===== src/rtl/eeprom_preload_ctrl.sv =====
// Boot-time image loader: reads NUM_WORDS words byte-by-byte from a serial EEPROM,
// writes them to boot memory and releases the core reset once the image is complete.
module eeprom_preload_ctrl #(
  parameter int unsigned WIDTH       = 32,
  parameter int unsigned NUM_WORDS   = 256,
  parameter logic [15:0] BASE_ADDR   = 16'h0000,
  parameter int unsigned MAX_RETRIES = 3,
  localparam int unsigned ADDR_W     = (NUM_WORDS > 1) ? $clog2(NUM_WORDS) : 1
) (
  input  logic              clk_i,
  input  logic              rst_ni,
  input  logic              start_i,
  output logic              rd_req_valid_o,
  input  logic              rd_req_ready_i,
  output logic [15:0]       rd_req_addr_o,
  input  logic              rd_rsp_valid_i,
  input  logic [7:0]        rd_rsp_data_i,
  input  logic              rd_rsp_err_i,
  output logic              mem_we_o,
  output logic [ADDR_W-1:0] mem_addr_o,
  output logic [WIDTH-1:0]  mem_wdata_o,
  output logic              busy_o,
  output logic              done_o,
  output logic              error_o,
  output logic              core_rst_no
);

  localparam int unsigned BPW     = WIDTH / 8;
  localparam int unsigned BYTE_W  = (BPW > 1) ? $clog2(BPW) : 1;
  localparam int unsigned RETRY_W = (MAX_RETRIES > 0) ? $clog2(MAX_RETRIES + 1) : 1;

  localparam logic [BYTE_W-1:0]  LAST_BYTE = BYTE_W'(BPW - 1);
  localparam logic [ADDR_W-1:0]  LAST_WORD = ADDR_W'(NUM_WORDS - 1);
  localparam logic [RETRY_W-1:0] RETRY_MAX = RETRY_W'(MAX_RETRIES);

  // The whole image must fit the 16-bit EEPROM space without wrapping.
  if ((WIDTH % 8 != 0) || (WIDTH < 8) || (WIDTH > 64) || (NUM_WORDS < 1) ||
      (32'(BASE_ADDR) + NUM_WORDS * BPW > 32'd65536)) begin : g_param_err
    $error("eeprom_preload_ctrl: illegal parameter set");
  end

  typedef enum logic [2:0] {
    ST_IDLE  = 3'd0,
    ST_REQ   = 3'd1,
    ST_WAIT  = 3'd2,
    ST_WRITE = 3'd3,
    ST_DONE  = 3'd4,
    ST_FAIL  = 3'd5
  } state_t;

  state_t              state_r;
  state_t              state_nxt_s;
  logic [ADDR_W-1:0]   word_r;
  logic [BYTE_W-1:0]   byte_r;
  logic [RETRY_W-1:0]  retry_r;
  logic [15:0]         addr_r;
  logic [WIDTH-1:0]    data_r;
  logic                retry_ok_s;

  assign retry_ok_s = (retry_r < RETRY_MAX);

  // State register.
  always_ff @(posedge clk_i or negedge rst_ni) begin
    if (!rst_ni) begin
      state_r <= ST_IDLE;
    end else begin
      state_r <= state_nxt_s;
    end
  end

  // Next-state decode.
  always_comb begin
    state_nxt_s = state_r;
    case (state_r)
      ST_IDLE: begin
        if (start_i) state_nxt_s = ST_REQ;
        else         state_nxt_s = ST_IDLE;
      end
      ST_REQ: begin
        if (rd_req_ready_i) state_nxt_s = ST_WAIT;
        else                state_nxt_s = ST_REQ;
      end
      ST_WAIT: begin
        if (rd_rsp_valid_i && !rd_rsp_err_i) begin
          if (byte_r == LAST_BYTE) state_nxt_s = ST_WRITE;
          else                     state_nxt_s = ST_REQ;
        end else if (rd_rsp_valid_i) begin
          if (retry_ok_s) state_nxt_s = ST_REQ;
          else            state_nxt_s = ST_FAIL;
        end else begin
          state_nxt_s = ST_WAIT;
        end
      end
      ST_WRITE: begin
        if (word_r == LAST_WORD) state_nxt_s = ST_DONE;
        else                     state_nxt_s = ST_REQ;
      end
      ST_DONE: state_nxt_s = ST_DONE;
      ST_FAIL: begin
        if (start_i) state_nxt_s = ST_REQ;
        else         state_nxt_s = ST_FAIL;
      end
      default: state_nxt_s = ST_IDLE;
    endcase
  end

  // Word/byte/retry counters, running EEPROM address and word assembly.
  always_ff @(posedge clk_i or negedge rst_ni) begin
    if (!rst_ni) begin
      word_r  <= '0;
      byte_r  <= '0;
      retry_r <= '0;
      addr_r  <= 16'h0000;
      data_r  <= '0;
    end else begin
      case (state_r)
        ST_IDLE, ST_FAIL: begin
          if (start_i) begin
            word_r  <= '0;
            byte_r  <= '0;
            retry_r <= '0;
            addr_r  <= BASE_ADDR;
          end
        end
        ST_WAIT: begin
          if (rd_rsp_valid_i && !rd_rsp_err_i) begin
            data_r[{byte_r, 3'b000} +: 8] <= rd_rsp_data_i;
            retry_r <= '0;
            addr_r  <= addr_r + 16'd1;
            if (byte_r != LAST_BYTE) byte_r <= byte_r + BYTE_W'(1);
          end else if (rd_rsp_valid_i && retry_ok_s) begin
            retry_r <= retry_r + RETRY_W'(1);
          end
        end
        ST_WRITE: begin
          if (word_r != LAST_WORD) begin
            word_r <= word_r + ADDR_W'(1);
            byte_r <= '0;
          end
        end
        default: begin
        end
      endcase
    end
  end

  // All outputs decode from flops only; no input reaches an output combinationally.
  assign rd_req_valid_o = (state_r == ST_REQ);
  assign rd_req_addr_o  = addr_r;
  assign mem_we_o       = (state_r == ST_WRITE);
  assign mem_addr_o     = word_r;
  assign mem_wdata_o    = data_r;
  assign busy_o         = (state_r == ST_REQ) || (state_r == ST_WAIT) || (state_r == ST_WRITE);
  assign done_o         = (state_r == ST_DONE);
  assign error_o        = (state_r == ST_FAIL);
  assign core_rst_no    = (state_r == ST_DONE);

endmodule


===== config.mk =====
export PLATFORM = ihp-sg13g2
export DESIGN_NAME = eeprom_preload_ctrl
export DESIGN_NICKNAME = d
export VERILOG_FILES = /design/src/rtl/eeprom_preload_ctrl.sv
export SDC_FILE = /design/constraint.sdc
export NUM_CORES = 1
export LEC_CHECK = 0
export ABC_AREA = 1
export BUFFER_PORTS_ARGS = -buffer_cell sg13g2_buf_4
export CORE_MARGIN = 20
export CORE_UTILIZATION = 50
export CTS_CLUSTER_DIAMETER = 120
export DETAILED_ROUTE_END_ITERATION = 16
export PLACE_DENSITY = 0.77
export SLEW_MARGIN = 10
export SYNTH_ARGS = -nofsm -noshare
export SYNTH_HDL_FRONTEND = slang
export SYNTH_SLANG_ARGS = --single-unit
export TNS_END_PERCENT = 30

===== constraint.sdc =====
create_clock -name clk_i -period 3.65 [get_ports clk_i]
set_input_delay 1.095 -clock clk_i [delete_from_list [all_inputs] [get_ports clk_i]]
set_output_delay 1.095 -clock clk_i [all_outputs]
set_load 0.1 [all_outputs]

[Yosys cells after proc, flatten, opt, wreduce, memory -nomap -nowiden]
Index checks and enable logic that the tools add are counted.
Word-level totals
  input bits: 14
  register bits: 63
Operators by class
  equality and inequality tests: 14
  reduce and logical (&&, ||, !) cells: 15
  $add $sub $neg: 5
  multiplexer cells: 24
  order comparisons: 1
  shift-type cells: 2
Operators by type and width (count)
  bitwise mux 32 bit: 1
  two-way mux 16 bit: 2
  one-hot mux 16 bit (2 select lines): 1
  variable shift 8 x 7 -> 32 bit, first input constant: 1
  variable part select 8 x 7 -> 32 bit: 1
  one-hot mux 3 bit (6 select lines): 1
  adder 16 x 1 -> 16 bit, second input constant: 1
  two-way mux 2 bit: 8
  two-way mux 8 bit: 2
  one-hot mux 8 bit (2 select lines): 1
  two-way mux 3 bit: 5
  AND reduction 3 bit: 3
  adder 8 x 1 -> 8 bit, second input constant: 1
  equality test 8 bit, second input constant: 1
  != test 2 bit, second input constant: 4
  != test 8 bit, second input constant: 1
  negator 5 -> 7 bit: 1
  equality test 3 x 2 -> 1 bit, second input constant: 2
  equality test 3 bit, second input constant: 2
  one-hot mux 2 bit (3 select lines): 1
  AND reduction 5 bit: 1
  adder 2 x 1 -> 2 bit, second input constant: 2
  one-hot mux 2 bit (2 select lines): 1
  nonzero test 2 bit: 2
  13 further kinds: 15

[Logic depth before layout (Yosys ltp)]
Gate-level depths: netlist (run 1).
  depth in word-level cells: 5
  mapped depth: 15
  mapped depth without buffers: 14

[Worst setup path after synthesis (run 1)]
No wires, ideal clock.
  kind: register -> output
  start: register state_r[2]
  end: output rd_req_valid_o
  stages on the path, launching flop included: 3
  slack: 1342 ps
  data arrival time: 1213 ps
  path buffers: 1
  cell sequence: dfrbpq_1 > buf_8 > nor3_1
On the way
  word-level cells in the longest chain between the ends: 1
RTL lines
  start, declared: line 51  | state_t state_r;
  start signal, assigned: line 67  | state_r <= state_nxt_s;
  equality test 3 x 1 -> 1 bit: line 148  | assign rd_req_valid_o = (state_r == ST_REQ);
  end, declared: line 13  | output logic rd_req_valid_o,
Every way passes these cells.

[Final worst setup path (run 1)]
  start: register state_r[1]
  end: output mem_we_o
On the way
  word-level cells in the longest chain between the ends: 1
RTL lines
  equality test 3 x 2 -> 1 bit: line 150  | assign mem_we_o = (state_r == ST_WRITE);
  end, declared: line 19  | output logic mem_we_o,
Every way passes these cells.

==> impl_metrics.toml, run 1 <==
[clock_network]
htreeDepth = 4
cts_tree = "done"
cts_buffer_depth = 2
path_clk_slew_ns = 0.03
clock_sinks = 63
clockRootBuffer = "buf_4"
cts.hold.buffers_added = 0
cts_buffers = 17
post_cts.repair.setup_buffers = 0
cts_resized = 0
clock_latency_ns = 0.32

[sta]
skew_ns = 0.003406
setup_violations = 0
tns_ns = 0
whs_ns = 0.2912
finalCritPeriodShare_pct = 60.87
drv_fanout = 1
setup_ws_ns = 1.428
tightestPinTransition_ns = 0.3113
fmax_ghz = 0.4501
hold_viol_final = 0
rsz0062_at_grt = "false"
slew_violations = 0
fin_crit_ns = 2.222
maxSlewHeadroom_pct = 87.59

[drt]
num_vias = 2437
ant_nets = 0
via_per_inst = 5.667
drc = 0
firstDrtPassIters = 4
drt-total-wl_um = 10230
wl_per_cell_um = 23.78
drt-initial-drc-count = 90

[placed_design]
globalplace.congestion = 0.4893
hpwl_um = 8259
dp_slack_ns = 1.325
io_buffers = 75
dpl_cell_area_sq_um = 6354

[die]
die_area_sq_um = 20440
start_util_pct = 52.50
rows = 26
ioPinCount = 76
core_sq_um = 10100
tap_cells = 0
die_h_um = 143.0
die_w_um = 143.0

[final_layout]
drive_gt1_share_pct = 24.88
finalInstanceArea_sq_um = 6751
final_cell_mix = "buf_4, nand2_1, dfrbpq_1"
n_antenna_cell = 0
finish.utilization_pct = 66.88
fin_nets = 445
final_common_cell = "buf_4"
syn_to_final_growth_pct = 27.39
fillCellCount = 516

[setup_path]
crit_path_end_kind = "output pin"
crit_fanout = 8
cp_cell_sequence = "inv_1 > nor3_2 > buf_4"
crit_type = "reg2out"
crit_slowest_cell = "buf_4"
cp-start-kind = "register"
arrival_ns = 1.13
critPathBufInv = 2
required_ns = 2.55
cpLargestDelayFamily = "buffers and inverters"
slowest_delay_ns = 0.26

[grt]
antenna_found_initial = 0
track_usage_pct = 7.217
grt_pass1_vias = 2469
overflow = 0
grt_max_degree = 17
grt_pass1_wl_um = 16090

[hold_path]
hold_path.class = "reg2reg"

[run]
maxCapViolations = 0

[yosys]
syn_area_per_cell_sq_um = 16.11
synth_area_sq_um = 5300
ys_warn_count = 1
ys_types = 23
syn_inst = 329
synth_fp_nets = 343
ys_seq_area_share_pct = 58.23
synth-seq-cells = 63

[power]
power.density_nw_per_um2 = 405.4
peakVddDrop_mv = 7.302
p_leak_nw = 254.2

[run_status]
violations = "max-fanout violations"
status = "finished, violations left"
-- final timing paths --
check / cells past startpoint / from / slack (ns) / to
setup / recovery: 3 / state_r[1] / 1.43 / mem_we_o
hold / removal: 2 / mem_wdata_o[22] / 0.29 / mem_wdata_o[22]
setup reg to reg: 8 / state_r[1] / 1.92 / mem_wdata_o[23]
hold reg to reg: 2 / mem_wdata_o[22] / 0.29 / mem_wdata_o[22]
max in group asynchronous: 4 / rst_ni / 1.90 / rd_req_addr_o[14]
min in group asynchronous: 1 / rst_ni / 0.98 / mem_wdata_o[0]
-- area by class of cell --
class                           count  area, sq um  share of cell area (%)
Clock inverter                      1        5.443                 0.08062
Multi-Input combinational cell    210         1791                   26.53
Timing Repair Buffer               94         1227                   18.17
Clock buffer                       17        391.9                   5.805
Sequential cell                    63         3086                   45.71
Inverter                           45        250.4                   3.709
-- cell families (layout without fill, tap and decap cells) --
group	count (synthesis)	count (layout)	share of synthesized area, %
simple gates	152	152	23.76
buf+inv	56	157	7.977
flops	63	63	58.23
compound gates	58	58	10.03
-- state kept, by name (all words and copies together) (netlist names) --
signal,cells
retry_r,2
byte_r,2
mem_wdata_o,32
rd_req_addr_o,16
mem_addr_o,8
state_r,3
-- metal layers --
layer / vias to the layer above / GRT usage [%] / wire, um
Metal4: 2 / 0 / 247
Metal2: 1081 / 19.50 / 5846
Metal1: 1313 / - / -
Metal3: 41 / 10.48 / 4115
Metal5: - / 0 / 15
-- through the flow --
stage,std cells,power [mW]
floorplan,329,1.963
global placement,412,2.228
detailed placement,412,2.243
CTS,430,2.759
global route,430,2.842
finish,430,2.737
-- synthesized netlist by cell type (all sizes together) --
library cell	count	area (sq um)
o21ai	47	426.4
buf	11	172.4
a21o	1	12.70
a21oi	9	81.65
nand2	70	518.9
nand3	20	181.4
nand4	1	10.89
nor2b	3	27.22
dfrbpq	63	3086
nor2	32	246.8
and2	1	9.072
a22oi	1	10.85
nand3b	1	12.70
nand2b	4	41.73
inv	45	250.4
nor3	20	210.5
-- worst min-delay path, delay by kind of cell, from the launching register on --
kind	cells	cell delay, ns
flip-flops	1	0.18
AND/OR/NAND/NOR	1	0.04
AO/OA/AOI/OAI	1	0.04
-- report_power, final --
part / switching (mW) / internal [mW] / total, mW
registers: 0.0739 / 1.17 / 1.24
logic: 0.744 / 0.242 / 0.986
clock network: 0.181 / 0.330 / 0.511
No activity file was read; power rests on OpenSTA's default activity.
==> run 2, diff against run 1 <==
--- a/config.mk
+++ b/config.mk
@@ -8,7 +8,7 @@
 export ABC_AREA = 1
 export BUFFER_PORTS_ARGS = -buffer_cell sg13g2_buf_4
 export CORE_MARGIN = 20
-export CORE_UTILIZATION = 50
+export CORE_UTILIZATION = 48
 export CTS_CLUSTER_DIAMETER = 120
 export DETAILED_ROUTE_END_ITERATION = 16
 export PLACE_DENSITY = 0.77
==> constraint.sdc (replaced) <==
create_clock -name clk_i -period 2 [get_ports clk_i]
set_input_delay 0.6 -clock clk_i [delete_from_list [all_inputs] [get_ports clk_i]]
set_output_delay 0.6 -clock clk_i [all_outputs]
set_load 0.1 [all_outputs]
==> impl_metrics.toml, run 2 (synthesis results as in run 1) <==
[die]
ioPinCount = 76
rows = 27
die_h_um = 145.1
die_w_um = 145.1
tap_cells = 0
core_sq_um = 10680
start_util_pct = 49.63
die_area_sq_um = 21050

[drt]
drt-total-wl_um = 10040
drt-initial-drc-count = 127
via_per_inst = 5.805
num_vias = 2525
drc = 0
firstDrtPassIters = 4
wl_per_cell_um = 23.08
ant_nets = 0

[setup_path]
cp-start-kind = "register"
slowest_delay_ns = 0.27
crit_type = "reg2out"
cp_cell_sequence = "inv_1 > nor3_2 > buf_4"
arrival_ns = 1.15
crit_fanout = 8
crit_slowest_cell = "nor3_2"
required_ns = 1.40
crit_path_end_kind = "output pin"

[power]
peakVddDrop_mv = 9.522
p_leak_nw = 288.9
power.density_nw_per_um2 = 737.6

[clock_network]
post_cts.repair.setup_buffers = 0
cts_resized = 0
path_clk_slew_ns = 0.03
cts.hold.buffers_added = 0
cts_buffer_depth = 2
cts_tree = "done"
htreeDepth = 4
cts_buffers = 17
clockRootBuffer = "buf_4"
clock_latency_ns = 0.33
clock_sinks = 63

[final_layout]
drive_gt1_share_pct = 25.06
finish.utilization_pct = 63.59
fillCellCount = 560
largest_reg_flops = 32
syn_to_final_growth_pct = 28.14
final_cell_mix = "buf_4, nand2_1, dfrbpq_1"
finalInstanceArea_sq_um = 6791
final_common_cell = "buf_4"
n_antenna_cell = 0
fin_nets = 450

[sta]
slew_violations = 0
fin_crit_ns = 1.753
tns_ns = 0
hold_viol_final = 0
maxSlewHeadroom_pct = 88.21
setup_violations = 0
fmax_ghz = 0.5706
finalCritPeriodShare_pct = 87.63
tightestPinTransition_ns = 0.2957
skew_ns = 0.002795
drv_fanout = 1
rsz0062_at_grt = "false"

[run]
maxCapViolations = 0

[placed_design]
hpwl_um = 8260
io_buffers = 75
globalplace.congestion = 0.5309
dpl_cell_area_sq_um = 6394

[run_status]
status = "finished, violations left"
violations = "max-fanout violations"

[hold_path]
hold_path.class = "reg2reg"

[grt]
grt_pass1_wl_um = 15960
grt_pass1_vias = 2495
antenna_found_initial = 0
track_usage_pct = 6.797
grt_max_degree = 17
overflow = 0
[run 2: cell count changes in the layout (fill, tap and decap cells not counted)]
cell   change
buf_1      +3
buf_2      +2
[run 2: path summary, 6_finish.rpt]
check                         startpoint             end  slack, ns  depth (start not counted)
setup / recovery              state_r[1]        mem_we_o       0.25                          3
hold / removal                retry_r[1]      retry_r[1]       0.29                          2
setup reg to reg           mem_addr_o[1]   mem_addr_o[1]       0.50                          9
hold reg to reg               retry_r[1]      retry_r[1]       0.29                          2
max in group asynchronous         rst_ni  mem_wdata_o[8]       1.09                          3
min in group asynchronous         rst_ni  mem_wdata_o[6]       0.59                          2
[run 2: layer usage]
metal | wire length (um) | vias up | track usage [%]
Metal5 | 6 | - | 0
Metal4 | 112 | 2 | 0
Metal3 | 4395 | 44 | 10.61
Metal2 | 5524 | 1156 | 17.38
Metal1 | - | 1323 | -
[run 2: layout make-up]
class | count | area, sq um | area share, %
clock buffer | 17 | 391.9 | 5.771
clock inverter | 1 | 5.443 | 0.08015
inverter | 45 | 250.4 | 3.687
multi-input combinational | 210 | 1791 | 26.37
sequential | 63 | 3086 | 45.44
timing repair buffer | 99 | 1266 | 18.65
[run 2: power breakdown]
group	internal (mW)	total (mW)	switching [mW]
clock	0.602	0.933	0.330
combinational	0.448	1.81	1.36
sequential	2.13	2.27	0.141
total	3.18	5.01	1.83
[run 2: worst max-delay path, delay by kind of cell, from the launching register on]
kind / cells / cell delay, ns
simple gates: 1 / 0.27
flops: 1 / 0.21
buf+inv: 2 / 0.34
[run 2: stage by stage]
step                      hold slack [ns]  power, mW  instances  setup slack [ns]
after floorplan                    0.2617      3.582        329            0.1867
after global placement             0.2729      4.075        417            0.3511
after detailed placement           0.2805      4.107        417            0.2703
after CTS                          0.2892      5.043        435            0.2514
after global routing               0.3072      5.201        435            0.1677
final                              0.2861      5.009        435            0.2474
==> run 3, diff against run 2 <==
--- a/config.mk
+++ b/config.mk
@@ -11,7 +11,7 @@
 export CORE_UTILIZATION = 48
 export CTS_CLUSTER_DIAMETER = 120
 export DETAILED_ROUTE_END_ITERATION = 16
-export PLACE_DENSITY = 0.77
+export PLACE_DENSITY_LB_ADDON = 0.15
 export SLEW_MARGIN = 10
 export SYNTH_ARGS = -nofsm -noshare
 export SYNTH_HDL_FRONTEND = slang
==> impl_metrics.toml, run 3 (synthesis results as in run 1) <==
[run_status]
status = "finished, violations left"
violations = "max-fanout violations"

[drt]
wl_per_cell_um = 23.20
drc = 0
drt-initial-drc-count = 129
firstDrtPassIters = 4
ant_nets = 0
num_vias = 2489
drt-total-wl_um = 10050
via_per_inst = 5.748

[die]
core_sq_um = 10680
tap_cells = 0
die_h_um = 145.1
die_area_sq_um = 21050
rows = 27
ioPinCount = 76
die_w_um = 145.1
start_util_pct = 49.63

[hold_path]
hold_depth = 2
hold_path.class = "reg2reg"

[final_layout]
drive_gt1_share_pct = 24.94
fin_nets = 448
final_cell_mix = "buf_4, nand2_1, dfrbpq_1"
finish.utilization_pct = 63.44
n_antenna_cell = 0
final_common_cell = "buf_4"
final_cells = 433
finalInstanceArea_sq_um = 6775
largest_reg_flops = 32
syn_to_final_growth_pct = 27.83

[sta]
finalCritPeriodShare_pct = 85.98
fmax_ghz = 0.5816
tns_ns = 0
tightestPinTransition_ns = 0.2687
drv_fanout = 1
maxSlewHeadroom_pct = 89.29
hold_viol_final = 0
slew_violations = 0
whs_ns = 0.2892
fin_crit_ns = 1.720
setup_ws_ns = 0.2805
setup_violations = 0
skew_ns = 0.003126
rsz0062_at_grt = "false"

[placed_design]
io_buffers = 75
placed_cells = 415
dp_slack_ns = 0.3020
dpl_cell_area_sq_um = 6378
hpwl_um = 8128
globalplace.congestion = 0.5233

[clock_network]
clock_sinks = 63
post_cts.repair.setup_buffers = 0
cts_tree = "done"
htreeDepth = 4
cts.hold.buffers_added = 0
clock_latency_ns = 0.33
cts_resized = 0
cts_buffer_depth = 2
path_clk_slew_ns = 0.03
clockRootBuffer = "buf_4"
cts_buffers = 17

[grt]
grt_max_degree = 17
busiest_layer = "Metal2"
antenna_found_initial = 0
metal4_usage_pct = 0
overflow = 0
grt_use_metal3_pct = 10.43
grt_pass1_vias = 2517
use_metal2_pct = 17.73
track_usage_pct = 6.821
grt_pass1_wl_um = 16240

[setup_path]
crit_slowest_cell = "buf_4"
cp-start-kind = "register"
slowest_delay_ns = 0.26
crit_fanout = 8
arrival_ns = 1.12
required_ns = 1.40
cp_cell_sequence = "inv_1 > nor3_2 > buf_4"
crit_path_end_kind = "output pin"
r2r_cells = 9
crit_type = "reg2out"

[power]
power.density_nw_per_um2 = 738.0
p_leak_nw = 287.4
peakVddDrop_mv = 6.389
total_power_mw = 5.000

[run]
maxCapViolations = 0
## run 3: cell count changes in the layout (fill, tap and decap cells not counted), sizes merged
cell and change:
buf -2
## run 3: final timing paths
check | from | to | slack [ns]
worst max-delay path | state_r[1] | mem_we_o | 0.28
worst min-delay path | retry_r[1] | retry_r[1] | 0.29
worst max register to register | mem_addr_o[1] | mem_addr_o[1] | 0.50
worst min register to register | retry_r[1] | retry_r[1] | 0.29
max in group asynchronous | rst_ni | mem_addr_o[2] | 0.99
min in group asynchronous | rst_ni | mem_wdata_o[22] | 0.49
## run 3: critical path: cells and delay by family, from the launching register on
family                 cells  cell delay, ns
and+or+nand+nor            1            0.25
buffers and inverters      2            0.34
DFF                        1            0.21
## run 3: area by class of cell
class	count	area (sq um)
Fill cell	571	3905
Timing Repair Buffer	97	1250
Sequential cell	63	3086
Clock inverter	1	5.443
Inverter	45	250.4
Clock buffer	17	391.9
Multi-Input combinational cell	210	1791
## run 3: power breakdown
part	internal [mW]	switching [mW]
Clock	0.602	0.341
Sequential	2.13	0.132
Combinational	0.447	1.35
Total	3.18	1.82
## run 3: metal layers
metal,part of all wire (%),routed length (um)
Metal2,55,5518
Metal3,43,4322
Metal4,2.1,207
Metal5,0,0
